--- src/rtl/spi_slave_sync.sv ---
// Mode-0 SPI responder that runs on the system clock and oversamples asynchronous SCLK/CS_N/MOSI.
// Optional SPI_SLAVE_MISO_OE_EN adds a miso_oe output for a tri-state pad.
module spi_slave_sync #(
    parameter int DATA_WIDTH  = 8,
    parameter int SYNC_STAGES = 2
) (
    input  logic                  clk,
    input  logic                  rst,
    input  logic                  sclk,
    input  logic                  cs_n,
    input  logic                  mosi,
    output logic                  miso,
`ifdef SPI_SLAVE_MISO_OE_EN
    output logic                  miso_oe,
`endif
    input  logic [DATA_WIDTH-1:0] tx_data,
    input  logic                  tx_valid,
    output logic                  tx_ready,
    output logic [DATA_WIDTH-1:0] rx_data,
    output logic                  rx_valid,
    output logic                  busy
);

    localparam int CW = $clog2(DATA_WIDTH + 1);

    typedef enum logic {IDLE, ACTIVE} state_t;

    state_t                  state;
    logic [SYNC_STAGES-1:0]  sclk_sync;
    logic [SYNC_STAGES-1:0]  cs_sync;
    logic [SYNC_STAGES-1:0]  mosi_sync;
    logic                    sclk_d;
    logic                    cs_d;
    logic                    mosi_d;
    logic                    sclk_rise;
    logic                    sclk_fall;
    logic                    cs_fall;
    logic                    cs_rise;
    logic [DATA_WIDTH-1:0]   tx_buf;
    logic                    tx_full;
    logic [DATA_WIDTH-1:0]   tx_shift;
    logic [DATA_WIDTH-1:0]   rx_shift;
    logic [CW-1:0]           bit_cnt;
    logic                    reload_pend;
    logic                    word_load;

    // Edge pulses are registered; mosi_d is captured alongside so it lines up with sclk_rise.
    always_ff @(posedge clk or posedge rst) begin
        if (rst) begin
            sclk_sync <= '0;
            cs_sync   <= '1;
            mosi_sync <= '0;
            sclk_d    <= 1'b0;
            cs_d      <= 1'b1;
            mosi_d    <= 1'b0;
            sclk_rise <= 1'b0;
            sclk_fall <= 1'b0;
            cs_fall   <= 1'b0;
            cs_rise   <= 1'b0;
        end else begin
            sclk_sync <= {sclk_sync[SYNC_STAGES-2:0], sclk};
            cs_sync   <= {cs_sync[SYNC_STAGES-2:0], cs_n};
            mosi_sync <= {mosi_sync[SYNC_STAGES-2:0], mosi};
            sclk_d    <= sclk_sync[SYNC_STAGES-1];
            cs_d      <= cs_sync[SYNC_STAGES-1];
            mosi_d    <= mosi_sync[SYNC_STAGES-1];
            sclk_rise <= sclk_sync[SYNC_STAGES-1] & ~sclk_d;
            sclk_fall <= ~sclk_sync[SYNC_STAGES-1] & sclk_d;
            cs_fall   <= ~cs_sync[SYNC_STAGES-1] & cs_d;
            cs_rise   <= cs_sync[SYNC_STAGES-1] & ~cs_d;
        end
    end

    assign word_load = ((state == IDLE) && cs_fall) ||
                       ((state == ACTIVE) && sclk_fall && reload_pend);

    always_ff @(posedge clk or posedge rst) begin
        if (rst) begin
            state       <= IDLE;
            tx_buf      <= '0;
            tx_full     <= 1'b0;
            tx_shift    <= '0;
            rx_shift    <= '0;
            rx_data     <= '0;
            rx_valid    <= 1'b0;
            bit_cnt     <= '0;
            reload_pend <= 1'b0;
        end else begin
            rx_valid <= 1'b0;
            if (bit_cnt == CW'(DATA_WIDTH)) begin
                rx_data  <= rx_shift;
                rx_valid <= 1'b1;
                bit_cnt  <= '0;
            end
            if (word_load) begin
                tx_shift <= tx_full ? tx_buf : '0;
                tx_full  <= 1'b0;
            end
            // Accept after load so an underrun load cannot swallow a same-cycle write.
            if (tx_valid && !tx_full) begin
                tx_buf  <= tx_data;
                tx_full <= 1'b1;
            end
            case (state)
                IDLE: begin
                    if (cs_fall) begin
                        bit_cnt     <= '0;
                        reload_pend <= 1'b0;
                        state       <= ACTIVE;
                    end
                end
                ACTIVE: begin
                    if (sclk_rise) begin
                        rx_shift <= {rx_shift[DATA_WIDTH-2:0], mosi_d};
                        bit_cnt  <= bit_cnt + 1'b1;
                        if (bit_cnt == CW'(DATA_WIDTH - 1))
                            reload_pend <= 1'b1;
                    end
                    if (sclk_fall) begin
                        if (reload_pend)
                            reload_pend <= 1'b0;
                        else
                            tx_shift <= {tx_shift[DATA_WIDTH-2:0], 1'b0};
                    end
                    // A final rise coinciding with deselect still completes the word.
                    if (cs_rise) begin
                        state       <= IDLE;
                        reload_pend <= 1'b0;
                        if (!(sclk_rise && bit_cnt == CW'(DATA_WIDTH - 1)))
                            bit_cnt <= '0;
                    end
                end
                default: state <= IDLE;
            endcase
        end
    end

    assign busy     = (state == ACTIVE);
    assign tx_ready = ~tx_full;

`ifdef SPI_SLAVE_MISO_OE_EN
    assign miso    = tx_shift[DATA_WIDTH-1];
    assign miso_oe = busy;
`else
    assign miso    = busy & tx_shift[DATA_WIDTH-1];
`endif

endmodule

--- config.mk ---
export PLATFORM = asap7
export DESIGN_NAME = spi_slave_sync
export DESIGN_NICKNAME = d
export VERILOG_FILES = /design/src/rtl/spi_slave_sync.sv
export SDC_FILE = /design/constraint.sdc
export NUM_CORES = 1
export LEC_CHECK = 0
export BUFFER_PORTS_ARGS = -buffer_cell BUFx2_ASAP7_75t_R
export CORE_MARGIN = 1
export CORE_UTILIZATION = 50
export CORNER = BC
export DETAILED_ROUTE_END_ITERATION = 10
export GPL_TIMING_DRIVEN = 0
export PLACE_DENSITY_LB_ADDON = 0.2
export RECOVER_POWER = 25
export SLEW_MARGIN = 20
export SYNTH_ARGS = -nofsm -noshare
export SYNTH_HDL_FRONTEND = slang
export SYNTH_SLANG_ARGS = --single-unit
--- constraint.sdc ---
# times in ps, capacitances in fF
create_clock -name clk -period 450 [get_ports clk]
set_input_delay 45 -clock clk [delete_from_list [all_inputs] [get_ports clk]]
set_output_delay 45 -clock clk [all_outputs]
set_load 5 [all_outputs]
==> summary.md, run 1 <==
| Metric | Value |
|---|---|
| Layout Nets | about 300 |
| CTS Sinks | 53 |
| DRC Markers | 0 |
| Clk pwr share | 17.0% |
| Final Hold Viols | 0 |
| Cell area after technology mapping | around 33 um2 |
| LEAKAGE | 17.60 nW |
| CTS root buf | BUFx2 |
| Final min period | 209.8 ps |
| Drt first pass iters | 3 |
| CTS Buf Count | 5 |
| Worst Tran Pin Value | 332.5 ps |
| Synth cell types | 30 |
| Routed vias/inst | about 5.4 |
| Final setup margin | 240.2 ps |
| Commonest cells after routing, fill and taps aside | DFFASRHQNx1 (53), TIEHIx1 (53), INVx1 (38) |
| Worst vdd ir | 3520 uV |
| Max Cap Viol | 1 |
| Initial core utilization | 52.48% |
| Worst Path Required | 405 ps |
| RSZ-0062 raised after global routing | false |
| CP startpoint kind | register |
| Flops & latches, synth | 53 |
| Post-DR wirelength/cell | roughly 1.2 um |
| Vias in the first global route | 1740 |
| GRT Residual Overflow | 0 |
| Post-route ant nets | 0 |
| CTS resizes | 0 |
| Comb power frac | 34.5% |
| Relative slew slack | -3.913% |
| Max-slew violation count | 54 |
| DP Worst Slack | between 200 and 300 ps |
| Total via count in the routed design | 1864 |
| Syn Inst Count | around 200 |
| Setup Fix Bufs, Post-CTS | 0 |
| Clock Latency Late Sink | roughly 43 ps |
| Syn Area/Cell | 0.1656 um2 |
| Post-DP Area | around 40 um2 |
| CTS tree | built |
| GRT Util Overall | 5.439% |
| Cell internal pwr | 376.9 uW |
| Skew final | 4.435 ps |
| Die height | 10.16 um |
| Placer Congestion | around 0.52 |
| Flop pwr share | between 40 and 50% |
| Initial DRC Count | 23 |
| Clk buf depth | 2 |
| WS Path Type | register to primary output |
| Setup_tns | 0 ps |
| FP Rows | 29 |
| Failing checks | max-capacitance violations, max-slew violations |
| Post-route cell area | ~40 um2 |
| I/O pin count | 26 |
| Yosys warning total | 1 |
| Core area | between 60 and 70 um2 |
| CP Max Fanout | 10 |
| Share of layout cells above drive strength 1 | 31.14% |
| Setup crit end kind | primary output |
| Detailed Place HPWL | a little over 300 um |
| Synth-to-layout area growth | 20.68% |
| Number of port buffers | 25 |
| Largest net degree at the start of global routing | 54 |
| Status | finished, violations left |
| Global-route wire length before repair | roughly 730 um |
| Clock slew at reported path FFs | 35 ps |
| Switching Power | 199.6 uW |
| Sequential area share after synthesis | between 60% and 70% |
| Hold Path Class | primary input to register |
| Die area | roughly 100 um2 |
| ANT cells | 0 |
| Switching Fraction | 34.62% |
| CTS H-tree lvls | 2 |
| Fmax | 4766 MHz |
| Data arrival, critical path | 165 ps |
| Routed wire length | 410 um |
| Period utilization | 46.63% |
| Post-layout util | 63.33% |
| Die X | 10.16 um |
| Final setup vio count | 0 |
| Fill cells | 342 |
| Pwr Density | about 14000 mW/mm2 |
==> worst max-delay path, cell delays in order, from the launching register on <==
cell,delay [ps]
DFFASRHQNx1,61
BUFx2,31
NOR2x1,9
BUFx2,20
==> routing by layer <==
metal	wire length [um]	up-vias	global-route usage (%)
M7	0	-	0
M6	0	0	0
M5	10	0	1.595
M4	38	11	2.861
M3	203	57	10.90
M2	158	1025	11.41
M1	-	771	-
==> stage by stage <==
step / instances / power [mW] / hold WS, ps
6_report: 347 / 0.5765 / 9.512
5_1_grt: 347 / 0.5963 / 7.286
4_1_cts: 347 / 0.5799 / 9.363
3_5_place_dp: 336 / 0.4834 / 31.29
3_3_place_gp: 336 / 0.4820 / 30.87
2_1_floorplan: 253 / 0.4531 / 30.83
==> cell type report <==
type	instances	area, um2	area share, %
timing repair buffer	28	2.041	5.082
inverter	40	1.808	4.501
buffer	5	0.6415	1.597
clock inverter	1	0.1021	0.2541
clock buffer	7	0.7727	1.924
tie	53	2.318	5.771
multi-input combinational	102	10.70	26.64
sequential	53	20.09	50.02
tap	58	1.691	4.211
==> power by group through the flow <==
stage,combinational (mW),clock [mW],sequential [mW]
finish,0.199,0.0982,0.279
CTS,0.200,0.100,0.280
global route,0.209,0.104,0.283
global placement,0.197,0,0.285
detailed placement,0.199,0,0.284
floorplan,0.171,0,0.282
==> final timing paths <==
kind,from,to,slack (ps),cells after the start
min,mosi,mosi_sync[0],10,2
max,busy,miso,240,3
min in group asynchronous,rst,mosi_sync[0],75,2
max reg2reg,tx_full,tx_buf[5],282,3
min reg2reg,mosi_sync[0],mosi_sync[1],32,1
max in group asynchronous,rst,cs_d,255,2
==> registers in the layout, indices dropped and copies added (netlist names) <==
signal,cells
sclk_d,1
cs_d,1
rx_data,8
rx_valid,1
bit_cnt,4
cs_rise,1
rx_shift,8
sclk_fall,1
reload_pend,1
sclk_sync,2
cs_fall,1
tx_full,1
cs_sync,2
busy,1
tx_buf,8
mosi_sync,2
tx_shift,8
sclk_rise,1
mosi_d,1
==> synth_stat cells <==
| cell | count | share of area (%) |
|---|---|---|
| DFFASRHQNx1 | 53 | 60 |
| INVx1 | 38 | 5.0 |
| OA21x2 | 29 | 8.9 |
| NAND2x1 | 20 | 5.3 |
| AOI21x1 | 9 | 3.2 |
| AO21x1 | 6 | 1.6 |
| AO222x2 | 6 | 3.2 |
| OAI21x1 | 5 | 1.8 |
| NOR2x1 | 4 | 1.1 |
| OR4x1 | 4 | 1.2 |
| AND2x2 | 3 | 0.79 |
| AND3x1 | 3 | 0.79 |
| OR2x2 | 3 | 0.79 |
| BUFx2 | 2 | 0.44 |
| AND2x4 | 1 | 0.44 |
| AND3x2 | 1 | 0.31 |
| AND4x1 | 1 | 0.31 |
| AO21x2 | 1 | 0.31 |
| AO22x1 | 1 | 0.39 |
| AOI211x1 | 1 | 0.53 |
| BUFx12f | 1 | 0.79 |
| BUFx3 | 1 | 0.26 |
| BUFx6f | 1 | 0.44 |
| INVx2 | 1 | 0.18 |
| INVx4 | 1 | 0.26 |
| NAND2x2 | 1 | 0.44 |
| NOR2x2 | 1 | 0.44 |
| OR3x1 | 1 | 0.26 |
| OR3x2 | 1 | 0.31 |
| TIEHIx1 | 1 | 0.13 |
==> repair_timing <==
action	CTS	global route
hold buffers	3	0
endpoints found under the setup margin	0	0
hold endpoints to repair	3	0
==> logic make-up after synthesis <==
| kind of cell | after synthesis | share of synthesized area, % |
|---|---|---|
| other | 1 | 0.1314 |
| AOI/OAI and AO/OA | 58 | 19.75 |
| DFF | 53 | 60.36 |
| buffers and inverters | 45 | 7.359 |
| and+or+nand+nor | 44 | 12.40 |
Power figures use the tool's default switching activity.
==> inputs of run 2 (changes only) <==
==> constraint.sdc (replaced) <==
# times in ps, capacitances in fF
create_clock -name clk -period 190 [get_ports clk]
set_input_delay 19 -clock clk [delete_from_list [all_inputs] [get_ports clk]]
set_output_delay 19 -clock clk [all_outputs]
set_load 5 [all_outputs]
==> run 2 against run 1 <==
The flow still finishes with violations (max-capacitance violations, max-slew violations). Flip-flop and latch count unchanged. Largest cell class unchanged. Critical endpoint unchanged. Combinational power increased by 140%. Clock skew decreased by 0.30 ps. Highest routed layer unchanged.
==> summary.md, run 2 (synthesized netlist as in run 1, its figures left out) <==
| Metric | Value |
|---|---|
| Clk buf depth | 2 (unchanged) |
| Post-layout util | 66.00% (+2.7 points) |
| GRT Residual Overflow | 0 (unchanged) |
| RR Startpoint | tx_full |
| Initial core utilization | 52.48% (unchanged) |
| Routed wire length | 430 um (+4.9%) |
| Worst reg-to-reg path cell count | 3 (unchanged) |
| Cell internal pwr | 902.1 uW (+140%) |
| Flop-to-flop setup slack | 20 ps (-262 ps) |
| Hold path endpoint | mosi_sync[0] |
| Global-route wire length before repair | 768 um (+5.1%) |
| CTS resizes | 0 (unchanged) |
| CTS H-tree lvls | 2 (unchanged) |
| Routed vias/inst | 5.305 (-1.2%) |
| DRC Markers | 0 (unchanged) |
| Comb power frac | 35.2% (+0.7 points) |
| FP Rows | 29 (unchanged) |
| Max Cap Viol | 1 (unchanged) |
| Post-route ant nets | 0 (unchanged) |
| Power, Total | 1.379 mW (+140%) |
| Die area | 103.2 um2 (unchanged) |
| Final setup vio count | 0 (unchanged) |
| CTS tree | built |
| Die X | 10.16 um (unchanged) |
| RSZ-0062 raised after global routing | false |
| Switching Power | 476.9 uW (+140%) |
| Setup_tns | 0 ps (unchanged) |
| Worst vdd ir | 8326 uV (+140%) |
| CP Max Fanout | 10 (unchanged) |
| Detailed Place HPWL | 302.2 um (unchanged) |
| Hold-critical path depth | 4 (+2) |
| Clk pwr share | 16.9% (about the same) |
| Worst Tran Pin Value | 329.1 ps (-3.381 ps) |
| GRT Util Overall | 5.725% (+0.29 points) |
| Vias in the first global route | 1845 (+6.0%) |
| Max-slew violation count | 54 (unchanged) |
| Post-DP Area | 39.09 um2 (unchanged) |
| ANT cells | 0 (unchanged) |
| Final setup margin | 14.83 ps (-225.3 ps) |
| Post-route cell area | 41.86 um2 (+4.2%) |
| Initial DRC Count | 24 (+4.3%) |
| Fill cells | 326 (-4.7%) |
| Flop pwr share | 47.9% (-0.6 points) |
| Cell count after placement | 336 (unchanged) |
| Final min period | 175.2 ps |
| Fin cells | 370 (+6.6%) |
| Layout Nets | 325 (+7.6%) |
| Skew final | 4.135 ps (-0.2993 ps) |
| Commonest cells after routing, fill and taps aside | BUFx2 (57), DFFASRHQNx1 (53), TIEHIx1 (53) |
| Worst Path Required | 171 ps (-234 ps) |
| WS Path Type | register to primary output |
| Core area | 63.42 um2 (unchanged) |
| Status | finished, violations left |
| Drt first pass iters | 3 (unchanged) |
| Clock Latency Late Sink | 42 ps (about the same) |
| Die height | 10.16 um (unchanged) |
| DP Worst Slack | 26.21 ps (-260.0 ps) |
| Switching Fraction | 34.58% (-0.037 points) |
| Commonest non-fill, non-tap cell in the layout | BUFx2 |
| Reg-to-reg critical path endpoint | tx_buf[4] |
| CTS Buf Count | 5 (unchanged) |
| LEAKAGE | 18.62 nW (+5.8%) |
| CP startpoint kind | register |
| Total via count in the routed design | 1963 (+5.3%) |
| Fin Hold WS | 7.527 ps (-1.985 ps) |
| Placer Congestion | 0.5234 (unchanged) |
| Period utilization | 92.19% |
| CTS Sinks | 53 (unchanged) |
| I/O pin count | 26 (unchanged) |
| Share of layout cells above drive strength 1 | 36.22% (+5.1 points) |
| Synth-to-layout area growth | 25.76% |
| Hold Path Class | primary input to register |
| Post-DR wirelength/cell | 1.162 um (-1.6%) |
| Clock slew at reported path FFs | 34 ps (about the same) |
| Fmax | 5709 MHz |
| Data arrival, critical path | 156 ps (-9 ps) |
| Number of port buffers | 25 (unchanged) |
| Relative slew slack | -2.856% (+1.1 points) |
| Setup crit end kind | primary output |
| Largest net degree at the start of global routing | 54 (unchanged) |
| Hold Path Origin | mosi |
| Final Hold Viols | 0 (unchanged) |
| CTS root buf | BUFx2 |
| Failing checks | max-capacitance violations, max-slew violations |
| Pwr Density | 32940 mW/mm2 (+130%) |
-- run 2: power by group through the flow --
stage,Clock [mW],Sequential (mW),Combinational (mW)
floorplan,0,0.668,0.405
global placement,0,0.675,0.467
detailed placement,0,0.674,0.471
CTS,0.237,0.662,0.484
global route,0.247,0.670,0.509
finish,0.232,0.661,0.485
-- run 2: worst max-delay path: stages, from the launching register on --
cell and delay [ps]:
DFFASRHQNx1 55, BUFx2 29, NOR2x1 9, BUFx2 20
-- run 2: per-layer routing --
layer	vias to the layer above	global-route usage [%]	wire, um
M2	1077	11.63	164
M1	817	-	-
M5	0	1.637	10
M6	0	0	0
M3	58	12.04	221
M7	-	0	0
M4	11	2.699	34
-- run 2: how the worst max path moves through the flow --
stage | endpoint | slack, ps | startpoint
3_5_place_dp | tx_buf[0] | 26 | tx_full
2_1_floorplan | tx_buf[0] | 17 | tx_full
3_3_place_gp | cs_sync[0] | -12 | rst
6_report | miso | 15 | busy
5_1_grt | miso | 7 | busy
4_1_cts | miso | 3 | busy
-- run 2: timing repair --
action                                  in CTS  in global routing
setup buffers                                0                  1
endpoints found under the hold margin       11                  0
endpoints found under the setup margin       0                  1
hold buffers                                25                  0
-- run 2: area by class of cell --
| class | count | area, um2 | share of cell area [%] |
|---|---|---|---|
| inverter | 40 | 1.808 | 4.319 |
| multi-input combinational | 102 | 10.70 | 25.57 |
| tie | 53 | 2.318 | 5.538 |
| buffer | 5 | 0.6415 | 1.533 |
| timing repair buffer | 51 | 3.732 | 8.917 |
| sequential | 53 | 20.09 | 48.00 |
| clock buffer | 7 | 0.7727 | 1.846 |
| tap | 58 | 1.691 | 4.040 |
| clock inverter | 1 | 0.1021 | 0.2438 |
==> inputs of run 3 (changes only) <==
--- a/config.mk
+++ b/config.mk
@@ -11,6 +11,7 @@
 export CORNER = BC
 export DETAILED_ROUTE_END_ITERATION = 10
 export GPL_TIMING_DRIVEN = 0
+export MAX_ROUTING_LAYER = M5
 export PLACE_DENSITY_LB_ADDON = 0.2
 export RECOVER_POWER = 25
 export SLEW_MARGIN = 20
==> run 3 against run 2 <==
The flow still finishes with violations (max-capacitance violations, max-slew violations). Via count rose by 0.10%. Routed wire length fell by 0.47%. Clock power barely moved. Core utilization did not move. Final cell count did not move. Worst setup slack got worse by 0.25 ps. Die area did not move. Critical path depth did not move. Clock skew fell by 0.15 ps. Global-route usage rose by 1.7 points. Flip-flop and latch count did not move. Critical endpoint unchanged.
==> summary.md, run 3 (synthesized netlist as in run 1, its figures left out) <==
| Metric | Value |
|---|---|
| Worst vdd ir | 8331 uV (about the same) |
| DRC Markers | 0 (unchanged) |
| GRT Residual Overflow | 0 (unchanged) |
| Die height | 10.16 um (unchanged) |
| Setup crit end kind | primary output |
| Final setup margin | 14.59 ps (-0.2455 ps) |
| Final Hold Viols | 0 (unchanged) |
| Relative slew slack | -3.433% (-0.58 points) |
| ANT cells | 0 (unchanged) |
| Initial DRC Count | 31 (+29%) |
| Worst reg-to-reg path cell count | 3 (unchanged) |
| Detailed Place HPWL | 302.2 um (unchanged) |
| Post-DP Area | 39.09 um2 (unchanged) |
| Largest net degree at the start of global routing | 54 (unchanged) |
| Number of port buffers | 25 (unchanged) |
| Routed wire length | 428 um (-0.47%) |
| Failing checks | max-capacitance violations, max-slew violations |
| Data arrival, critical path | 156 ps (about the same) |
| Reg-to-reg critical path endpoint | tx_buf[4] |
| Initial core utilization | 52.48% (unchanged) |
| Final min period | 175.4 ps (+0.2455 ps) |
| Post-layout util | 66.00% (unchanged) |
| Hold-critical path depth | 4 (unchanged) |
| CTS Sinks | 53 (unchanged) |
| DP Worst Slack | 26.17 ps (-0.04050 ps) |
| Pwr Density | 32940 mW/mm2 (about the same) |
| Commonest cells after routing, fill and taps aside | BUFx2 (57), DFFASRHQNx1 (53), TIEHIx1 (53) |
| CP Max Fanout | 10 (unchanged) |
| Worst Tran Pin Value | 331.0 ps (+1.845 ps) |
| RSZ-0062 raised after global routing | false |
| Hold path endpoint | mosi_sync[0] |
| Clock slew at reported path FFs | 34 ps (about the same) |
| GRT Util Overall | 7.472% (+1.7 points) |
| Layout Nets | 325 (unchanged) |
| Placer Congestion | 0.5567 (+6.4%) |
| WS Path Type | register to primary output |
| FP Rows | 29 (unchanged) |
| Post-route cell area | 41.86 um2 (unchanged) |
| CTS H-tree lvls | 2 (unchanged) |
| Max-slew violation count | 54 (unchanged) |
| Core area | 63.42 um2 (unchanged) |
| Final setup vio count | 0 (unchanged) |
| Post-DR wirelength/cell | 1.157 um (-0.47%) |
| Clock Latency Late Sink | 42 ps (about the same) |
| Hold Path Origin | mosi |
| Skew final | 3.986 ps (-0.1495 ps) |
| Fin cells | 370 (unchanged) |
| Flop-to-flop setup slack | 21 ps (about the same) |
| Max Cap Viol | 1 (unchanged) |
| I/O pin count | 26 (unchanged) |
| Vias in the first global route | 1848 (+0.16%) |
| Total via count in the routed design | 1965 (+0.10%) |
| Hold Path Class | primary input to register |
| CTS tree | built |
| CTS Buf Count | 5 (unchanged) |
| Global-route wire length before repair | 768 um (unchanged) |
| Drt first pass iters | 3 (unchanged) |
| CTS root buf | BUFx2 |
| Worst Path Required | 171 ps (about the same) |
| Commonest non-fill, non-tap cell in the layout | BUFx2 |
| LEAKAGE | 18.62 nW (unchanged) |
| Die area | 103.2 um2 (unchanged) |
| Clk buf depth | 2 (unchanged) |
| Cell count after placement | 336 (unchanged) |
| Share of layout cells above drive strength 1 | 36.22% (unchanged) |
| Fmax | 5701 MHz (-0.14%) |
| Die X | 10.16 um (unchanged) |
| RR Startpoint | tx_full |
| Post-route ant nets | 0 (unchanged) |
| Synth-to-layout area growth | 25.76% (unchanged) |
| Period utilization | 92.32% (+0.13 points) |
| CP startpoint kind | register |
| CTS resizes | 0 (unchanged) |
| Setup_tns | 0 ps (unchanged) |
| Status | finished, violations left |
| Routed vias/inst | 5.311 (+0.10%) |
==> run 3: cell counts in the layout (fill, tap and decap cells not counted) <==
Identical to the previous run, type by type.
==> run 3: worst max-delay path: stages, from the launching register on <==
cell and delay [ps]:
DFFASRHQNx1 55, BUFx2 29, NOR2x1 10, BUFx2 20
==> run 3: how the worst max path moves through the flow <==
| stage | from | endpoint | slack (ps) | cells after the start |
|---|---|---|---|---|
| CTS | busy | miso | 3 | 3 |
| finish | busy | miso | 15 | 3 |
| global placement | rst | cs_sync[0] | -12 | 2 |
| floorplan | tx_full | tx_buf[0] | 17 | 3 |
| global route | busy | miso | 7 | 3 |
| detailed placement | tx_full | tx_buf[0] | 26 | 3 |
==> run 3: routing by layer <==
metal / GRT usage [%] / routed length (um)
M2: 12.01 / 166
M3: 12.07 / 220
M4: 2.297 / 31
M5: 1.595 / 10
M6: - / 0
M7: - / 0
==> run 3: cell type report <==
cell class	count	area (um2)
inverters	40	1.808
flip-flops and latches	53	20.09
tie cells	53	2.318
repair buffers	51	3.732
plain buffers	5	0.6415
clock inverters	1	0.1021
multi-input cells	102	10.70
well taps	58	1.691
fillers	326	21.56
clock buffers	7	0.7727
==> run 3: what timing repair did <==
action | in CTS | in global routing
setup endpoints to repair | 0 | 1
hold endpoints to repair | 11 | 0
hold buffers | 25 | 0
setup buffers | 0 | 1
==> run 3: power by group <==
| part | switching [mW] | internal [mW] | leakage, nW | total [mW] |
|---|---|---|---|---|
| Clock | 0.132 | 0.101 | 0.680 | 0.232 |
| Sequential | 0.109 | 0.552 | 6.08 | 0.661 |
| Combinational | 0.236 | 0.249 | 11.9 | 0.485 |
| Total | 0.477 | 0.902 | 18.6 | 1.38 |
==> run 3: stage by stage <==
stage | hold WS (ps) | total power, mW
5_1_grt | 5.500 | 1.426
6_report | 7.858 | 1.379
4_1_cts | 7.050 | 1.383
3_5_place_dp | 20.12 | 1.145
3_3_place_gp | 20.06 | 1.142
2_1_floorplan | 9.028 | 1.073
